File: src/rtl/csr_ctrl.sv
// Machine-mode CSR controller: CSR instruction sequencing, trap/MRET entry and
// the 64-bit cycle/instret counters. The op-type package and the CSR
// read-modify-write ALU share this file so the block is self-contained.

package csr_pkg;
    // 2'b00 is deliberately left unused so it decodes as an illegal op.
    typedef enum logic [1:0] {
        CSR_RW = 2'b01,
        CSR_RS = 2'b10,
        CSR_RC = 2'b11
    } csr_op_e;
endpackage

// Read-modify-write datapath for CSR instructions.
module csr_alu
    import csr_pkg::*;
(
    input  csr_op_e     op,
    input  logic [31:0] csr_data,
    input  logic [31:0] data,
    output logic [31:0] result
);
    // New CSR value from the old value and the operand.
    always_comb begin
        case (op)
            CSR_RW:  result = data;
            CSR_RS:  result = csr_data | data;
            CSR_RC:  result = csr_data & ~data;
            default: result = csr_data;
        endcase
    end
endmodule

module csr_ctrl
    import csr_pkg::*;
(
    input  logic        clk,
    input  logic        rst,
    input  logic        csr_req,
    input  logic [11:0] csr_addr,
    input  csr_op_e     csr_op,
    input  logic [31:0] csr_wdata,
    input  logic        csr_wr_suppress,
    input  logic        trap_req,
    input  logic [31:0] trap_pc,
    input  logic [31:0] trap_cause,
    input  logic        mret_req,
    input  logic        instret_inc,
    output logic        busy,
    output logic        csr_ack,
    output logic [31:0] csr_rdata,
    output logic        csr_illegal,
    output logic        trap_ack,
    output logic [31:0] redirect_pc
);
    typedef enum logic [1:0] {StIdle, StRead, StWrite, StTrap} state_e;

    state_e      state_q;
    logic [11:0] addr_q;
    csr_op_e     op_q;
    logic [31:0] wdata_q;
    logic [31:0] old_q;
    logic        wr_en_q;
    logic        illegal_q;

    logic        mie_q;
    logic        mpie_q;
    logic [31:0] mtvec_q;
    logic [31:0] mscratch_q;
    logic [31:0] mepc_q;
    logic [31:0] mcause_q;
    logic [63:0] mcycle_q;
    logic [63:0] minstret_q;

    logic [31:0] rd_val;
    logic        rd_hit;
    logic        op_valid;
    logic        wr_en;
    logic        illegal;
    logic [31:0] alu_result;
    logic        commit;
    logic        wr_mcycle_lo;
    logic        wr_mcycle_hi;
    logic        wr_minstret_lo;
    logic        wr_minstret_hi;
    logic [32:0] mcycle_lo_inc;
    logic [32:0] minstret_lo_inc;
    logic [63:0] mcycle_d;
    logic [63:0] minstret_d;

    assign busy = (state_q != StIdle);

    // CSR read mux on the live request address; unimplemented addresses miss.
    always_comb begin
        rd_val = '0;
        rd_hit = 1'b1;
        case (csr_addr)
            12'h300:          rd_val = {24'b0, mpie_q, 3'b0, mie_q, 3'b0};
            12'h305:          rd_val = mtvec_q;
            12'h340:          rd_val = mscratch_q;
            12'h341:          rd_val = mepc_q;
            12'h342:          rd_val = mcause_q;
            12'hB00, 12'hC00: rd_val = mcycle_q[31:0];
            12'hB80, 12'hC80: rd_val = mcycle_q[63:32];
            12'hB02, 12'hC02: rd_val = minstret_q[31:0];
            12'hB82, 12'hC82: rd_val = minstret_q[63:32];
            default:          rd_hit = 1'b0;
        endcase
    end

    // Legality of the request; RW always writes, RS/RC only when not suppressed.
    always_comb begin
        op_valid = (csr_op == CSR_RW) || (csr_op == CSR_RS) || (csr_op == CSR_RC);
        wr_en    = (csr_op == CSR_RW) || !csr_wr_suppress;
        illegal  = !rd_hit || !op_valid || (wr_en && (csr_addr[11:10] == 2'b11));
    end

    csr_alu u_csr_alu (
        .op       (op_q),
        .csr_data (old_q),
        .data     (wdata_q),
        .result   (alu_result)
    );

    // Commit strobes, asserted on the READ->WRITE edge.
    always_comb begin
        commit         = (state_q == StRead) && !illegal_q && wr_en_q;
        wr_mcycle_lo   = commit && (addr_q == 12'hB00);
        wr_mcycle_hi   = commit && (addr_q == 12'hB80);
        wr_minstret_lo = commit && (addr_q == 12'hB02);
        wr_minstret_hi = commit && (addr_q == 12'hB82);
    end

    // Counter next state; a write to the low half also kills the carry.
    always_comb begin
        mcycle_lo_inc   = {1'b0, mcycle_q[31:0]} + 33'd1;
        minstret_lo_inc = {1'b0, minstret_q[31:0]} + {32'b0, instret_inc};
        mcycle_d[31:0]    = wr_mcycle_lo ? alu_result : mcycle_lo_inc[31:0];
        mcycle_d[63:32]   = wr_mcycle_hi ? alu_result :
                            mcycle_q[63:32] + {31'b0, mcycle_lo_inc[32] & ~wr_mcycle_lo};
        minstret_d[31:0]  = wr_minstret_lo ? alu_result : minstret_lo_inc[31:0];
        minstret_d[63:32] = wr_minstret_hi ? alu_result :
                            minstret_q[63:32] +
                            {31'b0, minstret_lo_inc[32] & ~wr_minstret_lo};
    end

    // Counters: held at zero in reset, count from the first released edge.
    always_ff @(posedge clk) begin
        if (rst) begin
            mcycle_q   <= '0;
            minstret_q <= '0;
        end else begin
            mcycle_q   <= mcycle_d;
            minstret_q <= minstret_d;
        end
    end

    // Control FSM with registered acks, read data and redirect target.
    always_ff @(posedge clk) begin
        if (rst) begin
            state_q     <= StIdle;
            addr_q      <= '0;
            op_q        <= CSR_RW;
            wdata_q     <= '0;
            old_q       <= '0;
            wr_en_q     <= 1'b0;
            illegal_q   <= 1'b0;
            mie_q       <= 1'b0;
            mpie_q      <= 1'b0;
            mtvec_q     <= '0;
            mscratch_q  <= '0;
            mepc_q      <= '0;
            mcause_q    <= '0;
            csr_ack     <= 1'b0;
            csr_rdata   <= '0;
            csr_illegal <= 1'b0;
            trap_ack    <= 1'b0;
            redirect_pc <= '0;
        end else begin
            csr_ack  <= 1'b0;
            trap_ack <= 1'b0;
            case (state_q)
                StIdle: begin
                    if (trap_req) begin
                        mepc_q      <= {trap_pc[31:2], 2'b00};
                        mcause_q    <= trap_cause;
                        mpie_q      <= mie_q;
                        mie_q       <= 1'b0;
                        trap_ack    <= 1'b1;
                        redirect_pc <= mtvec_q;
                        state_q     <= StTrap;
                    end else if (mret_req) begin
                        mie_q       <= mpie_q;
                        mpie_q      <= 1'b1;
                        trap_ack    <= 1'b1;
                        redirect_pc <= mepc_q;
                        state_q     <= StTrap;
                    end else if (csr_req) begin
                        addr_q    <= csr_addr;
                        op_q      <= csr_op;
                        wdata_q   <= csr_wdata;
                        old_q     <= rd_val;
                        wr_en_q   <= wr_en;
                        illegal_q <= illegal;
                        state_q   <= StRead;
                    end
                end
                StRead: begin
                    csr_ack     <= 1'b1;
                    csr_illegal <= illegal_q;
                    csr_rdata   <= illegal_q ? 32'h0 : old_q;
                    if (commit) begin
                        case (addr_q)
                            12'h300: begin
                                mie_q  <= alu_result[3];
                                mpie_q <= alu_result[7];
                            end
                            12'h305: mtvec_q    <= {alu_result[31:2], 2'b00};
                            12'h340: mscratch_q <= alu_result;
                            12'h341: mepc_q     <= {alu_result[31:2], 2'b00};
                            12'h342: mcause_q   <= alu_result;
                            default: ;
                        endcase
                    end
                    state_q <= StWrite;
                end
                StWrite: state_q <= StIdle;
                StTrap:  state_q <= StIdle;
                default: state_q <= StIdle;
            endcase
        end
    end
endmodule

File: config.mk
export PLATFORM = ihp-sg13g2
export DESIGN_NAME = csr_ctrl
export DESIGN_NICKNAME = d
export VERILOG_FILES = /design/src/rtl/csr_ctrl.sv
export SDC_FILE = /design/constraint.sdc
export NUM_CORES = 1
export LEC_CHECK = 0
export ABC_AREA = 1
export BUFFER_PORTS_ARGS = -buffer_cell sg13g2_buf_2
export CAP_MARGIN = 20
export CORE_MARGIN = 20
export CORE_UTILIZATION = 50
export CTS_CLUSTER_SIZE = 5
export DETAILED_ROUTE_END_ITERATION = 10
export PLACE_DENSITY = 0.76
export SLEW_MARGIN = 20
export SYNTH_ARGS = -nofsm -noshare
export SYNTH_HDL_FRONTEND = slang
export SYNTH_HIERARCHICAL = 1
export SYNTH_SLANG_ARGS = --single-unit
File: constraint.sdc
create_clock -name clk -period 6.55 [get_ports clk]
set_input_delay 1.31 -clock clk [delete_from_list [all_inputs] [get_ports clk]]
set_output_delay 1.31 -clock clk [all_outputs]
set_load 0.02 [all_outputs]
==> impl_metrics.py, run 1 <==
metrics = {
    "setup_path": {
        "crit_path_top_delay_cell": "sg13g2_nand4_1",
        "worstSetupStartpointType": "flip-flop",
        "critical_path_peak_fanout": 6,
        "crit_family": "simple AND/OR/NAND/NOR gates",
        "cp_common_cell": "sg13g2_nor3_2",
        "cp.required_ns": 6.76,
        "wp_depth": 28,
        "max_stage_delay_ns": 0.38,
        "cp_num_buf_inv": 1,
        "timing.reg2reg.setup_slack_ns": 0.63,
        "criticalPathCategory": "reg2reg",
        "timing.reg2reg.worst_path_depth": 28,
        "type_of_destination_of_the_critical_path": "flip-flop",
        "worst_ep_arrival_time_ns": 6.13,
    },
    "timing": {
        "finClkSkew_ns": 0.00815,
        "timing.final.crit_share_pct": 90.4,
        "finalCriticalPeriod_ns": 5.92,
        "finalMaxSlewViolations": 0,
        "worst_slack_ns": 0.627,
        "slew_hr_pct": 77.5,
        "finalHoldViolCount": 0,
        "rsz0062_at_grt": "no",
        "maxClockFrequency_mhz": 169,
        "fin_setup_tns_ns": 0,
        "timing.final.setup_violations": 0,
        "tightest_slew_ns": 0.565,
        "drv_fanout": 1,
    },
    "logic_synthesis": {
        "synth.lib_cells_used.distinct": 31,
        "synthesis.area_mm2": 0.0388,
        "synthDominantCellAreaShare_pct": 50.6,
        "yosysTopAreaCell": "sg13g2_dfrbpq_1",
        "post_syn_instances": 2569,
        "yosysWarningCount": 4,
        "postSynthRegisterBits": 401,
        "syn-mean-instance-area_um2": 15.1,
        "yosysSeqAreaShare_pct": 50.6,
        "synthTopCellsByArea": "sg13g2_dfrbpq_1 51%, sg13g2_a21oi_1 11%, sg13g2_o21ai_1 9.3%",
    },
    "layout": {
        "final_core_util_pct": 63.8,
        "syn2layout_area_growth_pct": 24.5,
        "area_of_the_multi_input_gates_mm2": 0.0157,
        "most-common-layout-cells": "468 x sg13g2_a21oi_1, 401 x sg13g2_dfrbpq_1, 401 x sg13g2_tiehi",
        "seq_area_mm2": 0.0196,
        "count_of_filler_cells_inserted_in_the_layout": 3799,
        "fraction_of_layout_cells_with_a_size_suffix_above_1_pct": 10.8,
        "mostFrequentLayoutCell": "sg13g2_a21oi_1",
        "final_nets": 3367,
        "final_cells": 3265,
        "insertedDiodeCount": 0,
    },
    "global_routing": {
        "grt_antenna_before_repair": 0,
        "grt_pass1_wl_mm": 142,
        "grt_ovf": 0,
        "maximum_number_of_pins_on_one_net_before_global_route_repair": 17,
        "via_count_of_the_first_global_routing_pass": 19700,
        "global_route.usage.total_pct": 12.0,
    },
    "clock_network": {
        "number_of_buffers_on_the_longest_clock_path": 3,
        "cts_repair_resize_count": 0,
        "clock_latency_ns": 0.33,
        "cts_root_buf": "sg13g2_buf_16",
        "tritoncts_clock_tree": "built",
        "cts_inserted_buffers": 98,
        "cts_post_setup_buffers_inserted": 0,
        "clock_sinks": 401,
        "clkTransAtPathRegs_ns": 0.02,
        "cts_max_level": 4,
        "postCtsHoldBufs": 0,
    },
    "floorplanning": {
        "std_cell_rows": 72,
        "core_region_mm2": 0.0758,
        "floorplan.initialDensity_pct": 51.2,
        "well_tap_count": 0,
        "die_area_mm2": 0.101,
        "die_height_um": 319,
        "io-pin-count": 185,
        "fp.dieW_um": 319,
    },
    "placed_design": {
        "routabilityCongestion": 0.531,
        "post-place-ws_ns": 0.873,
        "post-dp-hpwl_mm": 74.8,
        "dp_cells": 3150,
        "number_of_port_buffers": 180,
    },
    "status": {
        "failed_checks": "fanout limit",
        "outcome": "complete, but fails checks",
    },
    "route": {
        "drt_iter0_markers": 1518,
        "route.final.wire_length_mm": 95.4,
        "routed_wire_length_per_instance_um": 29.2,
        "drt-vias-per-instance": 6.19,
        "ant_nets": 0,
        "drtPass1Iterations": 5,
        "route.vias.total": 20200,
        "detail_route.drc_violations": 0,
    },
    "power_and_ir_drop": {
        "ir_worst_vdd_mv": 4.25,
        "clock_power_share_pct": 46.9,
        "power.share.switching_pct": 17.5,
        "p_sw_mw": 1.29,
        "comb_power_share_pct": 5.4,
        "total_power_mw": 7.39,
        "internal-power_mw": 6.09,
        "static-leakage-power_nw": 2010,
        "share_seq_of_total_power_pct": 47.7,
        "cellPowerDensity_mw_per_mm2": 153,
    },
    "run": {
        "cap_viol_max_count": 0,
    },
    "worst_hold_path": {
        "holdCritPathClass": "reg2reg",
        "hold-path-cell-count": 2,
    },
}
==> logic make-up after synthesis <==
group | count (synthesis) | synth area share [%]
flip-flops | 401 | 50.6
XOR/XNOR | 84 | 3.14
buffers and inverters | 507 | 8.82
other | 2 | 0.0374
AND/OR/NAND/NOR | 593 | 13.3
AO/OA/AOI/OAI | 982 | 24.0
==> per-layer routing <==
layer   GRT usage (%)  wire (µm)
Metal2           31.2      50700
Metal3           17.2      38200
Metal5              0        136
Metal4          0.882       6350
==> final timing paths <==
kind / start / to
worst max register to register: mcycle_q[0] / mcycle_q[63]
worst max-delay path: mcycle_q[0] / mcycle_q[63]
worst min-delay path: redirect_pc[8] / redirect_pc[8]
worst min register to register: redirect_pc[8] / redirect_pc[8]
==> final cells by class <==
class / count / area share [%]
clock buffers: 114 / 10.7
clock inverters: 1 / 0.0113
inverters: 243 / 2.74
multi-input cells: 1659 / 32.5
flip-flops and latches: 401 / 40.6
tie cells: 403 / 6.05
repair buffers: 444 / 7.37
==> per-stage QoR <==
stage,instance area [µm²],hold slack (ns)
2_1_floorplan,41700,0.266
3_3_place_gp,43200,0.276
6_report,48300,0.284
5_1_grt,48300,0.313
3_5_place_dp,43200,0.281
4_1_cts,48300,0.287
==> worst min-delay path: stages, from the launching register on <==
cell	delay, ns
sg13g2_dfrbpq_1	0.17
sg13g2_inv_1	0.03
sg13g2_a21oi_1	0.05
==> power groups by stage <==
stage                     registers, mW  logic [mW]  clock network [mW]
after global placement             3.54       0.379                   0
after floorplan                    3.53       0.240                   0
final                              3.52       0.400                3.47
after global routing               3.53       0.446                3.57
after detailed placement           3.54       0.388                   0
after CTS                          3.52       0.394                3.47
==> registers in the layout, summed over array words and instances, names as in the netlist <==
signal       cells
mie_q            1
mpie_q           1
mepc_q          30
minstret_q      64
old_q           32
trap_ack         1
mcycle_q        64
redirect_pc     30
csr_ack          1
addr_q          12
state_q          2
mscratch_q      32
wr_en_q          1
illegal_q        1
mcause_q        32
wdata_q         32
mtvec_q         30
csr_rdata       32
csr_illegal      1
op_q             2
==> synthesized netlist by cell type <==
cell type,n
sg13g2_nor2_1,150
sg13g2_a21oi_1,468
sg13g2_nand3b_1,6
sg13g2_inv_1,243
sg13g2_nor2b_2,1
sg13g2_buf_4,12
sg13g2_nor3_2,22
sg13g2_a221oi_1,56
sg13g2_nor2b_1,44
sg13g2_and4_1,3
sg13g2_buf_2,8
sg13g2_buf_8,5
sg13g2_nor4_1,16
sg13g2_nand3_1,61
sg13g2_xor2_1,3
sg13g2_nand2_2,33
sg13g2_nand2b_1,33
sg13g2_a22oi_1,54
sg13g2_and2_1,14
sg13g2_buf_1,239
sg13g2_o21ai_1,399
sg13g2_xnor2_1,81
sg13g2_tielo,1
sg13g2_or2_1,1
sg13g2_dfrbpq_1,401
sg13g2_and3_1,8
sg13g2_nand4_1,24
sg13g2_tiehi,1
sg13g2_a21o_1,5
sg13g2_nand2_1,163
sg13g2_nor3_1,14
(Power assumes the default switching activity.)
==> run 2: changes to the inputs <==
BUFFER_PORTS_ARGS = not set   (was -buffer_cell sg13g2_buf_2)
DONT_BUFFER_PORTS = 1   (was not set)
PLACE_DENSITY = 0.74   (was 0.76)
==> run 2 against run 1 <==
  * Clock skew rose by 0.0015 ns
  * Routed wire length fell by 1.5%
  * First-iteration DRC count rose by 1.4%
  * Setup slack improved by 0.051 ns
  * Cell area fell by 3.6%
  * The run still ends with fanout limit unresolved
  * Total power fell by 0.67%
  * Maximum frequency rose by 0.86%
  * Non-clock buffer count fell by 193
==> impl_metrics.py, run 2 (synthesis results as in run 1) <==
metrics = {
    "power_and_ir_drop": {
        "ir_worst_vdd_mv": 7.01,
        "comb_power_share_pct": 4.4,
        "share_seq_of_total_power_pct": 48.3,
        "internal-power_mw": 6.06,
        "static-leakage-power_nw": 2110,
        "power.share.switching_pct": 17.4,
        "cellPowerDensity_mw_per_mm2": 157,
        "p_sw_mw": 1.28,
        "clock_power_share_pct": 47.3,
    },
    "route": {
        "drt-vias-per-instance": 6.36,
        "route.final.wire_length_mm": 94.0,
        "drtPass1Iterations": 5,
        "drt_iter0_markers": 1539,
        "detailroute.wirelength.metal3_mm": 37.5,
        "routed_wire_length_per_instance_um": 30.6,
        "route.vias.total": 19500,
        "wl_metal4_mm": 6.74,
        "ant_nets": 0,
        "detail_route.drc_violations": 0,
        "route.layer.metal2.wl_mm": 49.6,
    },
    "global_routing": {
        "grt_pass1_wl_mm": 139,
        "grt_use_metal4_pct": 0.535,
        "grt_most_used_layer": "Metal2",
        "grt_ovf": 0,
        "global_route.usage.total_pct": 11.7,
        "maximum_number_of_pins_on_one_net_before_global_route_repair": 65,
        "grtUsagemetal3_pct": 16.9,
        "via_count_of_the_first_global_routing_pass": 18700,
        "grt_antenna_before_repair": 0,
        "grt.metal2_usage_pct": 31.1,
    },
    "setup_path": {
        "worst_ep_arrival_time_ns": 6.08,
        "critical_path_peak_fanout": 6,
        "criticalPathCategory": "reg2reg",
        "crit_path_top_delay_cell": "sg13g2_nand4_1",
        "cp.required_ns": 6.76,
        "rr_startpoint": "mcycle_q[1]",
        "type_of_destination_of_the_critical_path": "flip-flop",
        "worst_setup_path_startpoint": "mcycle_q[1]",
        "max_stage_delay_ns": 0.39,
        "worstSetupStartpointType": "flip-flop",
        "cp_common_cell": "sg13g2_nor3_2",
    },
    "layout": {
        "seq_area_mm2": 0.0196,
        "area_of_the_multi_input_gates_mm2": 0.0157,
        "final_nets": 3174,
        "fraction_of_layout_cells_with_a_size_suffix_above_1_pct": 5.63,
        "final_cells": 3072,
        "insertedDiodeCount": 0,
        "reg.largest.list": "mcycle_q: 64 flops, minstret_q: 64 flops",
        "count_of_filler_cells_inserted_in_the_layout": 3809,
        "most-common-layout-cells": "468 x sg13g2_a21oi_1, 401 x sg13g2_dfrbpq_1, 401 x sg13g2_tiehi",
        "mostFrequentLayoutCell": "sg13g2_a21oi_1",
        "syn2layout_area_growth_pct": 20.1,
    },
    "floorplanning": {
        "io-pin-count": 185,
        "die_area_mm2": 0.101,
        "core_region_mm2": 0.0758,
        "die_height_um": 319,
        "well_tap_count": 0,
        "std_cell_rows": 72,
        "fp.dieW_um": 319,
        "floorplan.initialDensity_pct": 51.2,
    },
    "timing": {
        "timing.final.setup_violations": 0,
        "fin_setup_tns_ns": 0,
        "finClkSkew_ns": 0.00962,
        "finalHoldViolCount": 0,
        "tightest_slew_ns": 0.467,
        "finalCriticalPeriod_ns": 5.87,
        "finalMaxSlewViolations": 0,
        "worst_slack_ns": 0.678,
        "rsz0062_at_grt": "no",
        "maxClockFrequency_mhz": 170,
        "drv_fanout": 1,
        "finalHoldWorstSlack_ns": 0.285,
        "timing.final.crit_share_pct": 89.7,
        "slew_hr_pct": 81.4,
    },
    "worst_hold_path": {
        "hold_path_startpoint": "wr_en_q",
        "holdCritPathClass": "reg2reg",
    },
    "clock_network": {
        "cts_inserted_buffers": 98,
        "clock_sinks": 401,
        "cts_root_buf": "sg13g2_buf_16",
        "number_of_buffers_on_the_longest_clock_path": 3,
        "clock_latency_ns": 0.33,
        "cts_repair_resize_count": 0,
        "tritoncts_clock_tree": "built",
        "cts_max_level": 4,
        "clkTransAtPathRegs_ns": 0.02,
    },
    "run": {
        "cap_viol_max_count": 0,
    },
    "placed_design": {
        "post-place-ws_ns": 0.682,
        "dp_cells": 2954,
        "routabilityCongestion": 0.532,
        "number_of_port_buffers": 0,
        "post-dp-hpwl_mm": 74.1,
    },
    "status": {
        "outcome": "complete, but fails checks",
        "failed_checks": "fanout limit",
    },
}
## run 2: repair_timing
item                                    4_1_cts  5_1_grt
hold buffers                                  0        0
endpoints found under the setup margin        0        3
setup buffers                                 0        3
## run 2: cell type report
class | count | area share, %
flip-flops and latches | 401 | 42.1
inverters | 243 | 2.84
multi-input cells | 1659 | 33.7
repair buffers | 251 | 3.94
tie cells | 403 | 6.28
clock buffers | 114 | 11.0
clock inverters | 1 | 0.0117
## run 2: power by group through the flow
stage	combinational [mW]	clock [mW]	sequential (mW)
finish	0.323	3.47	3.55
CTS	0.315	3.47	3.55
floorplan	0.240	0	3.53
detailed placement	0.312	0	3.57
global route	0.363	3.57	3.55
global placement	0.301	0	3.57
## run 2: path summary, 6_finish.rpt
path              depth (start not counted)           end  slack (ns)
setup / recovery                         29  mcycle_q[63]        0.68
hold / removal                            2       wr_en_q        0.29
setup reg to reg                         29  mcycle_q[63]        0.68
hold reg to reg                           2       wr_en_q        0.29
## run 2: stage by stage
step,utilization (%),power [mW],instance area (µm²)
after floorplan,-,3.77,41700
after global placement,54.7,3.87,41400
after detailed placement,54.7,3.88,41400
after CTS,61.5,7.33,46600
after global routing,61.5,7.49,46600
final,61.5,7.34,46600
## run 2: metal layers
metal | vias up | share of wire, %
Metal5 | - | 0.11
Metal4 | 21 | 7.2
Metal3 | 855 | 40
Metal2 | 9011 | 53
Metal1 | 9640 | -
## run 2: critical path: cells and delay by family, from the launching register on
family	cells	cell delay, ns
DFF	1	0.23
and+or+nand+nor	27	5.21
buffers and inverters	2	0.29
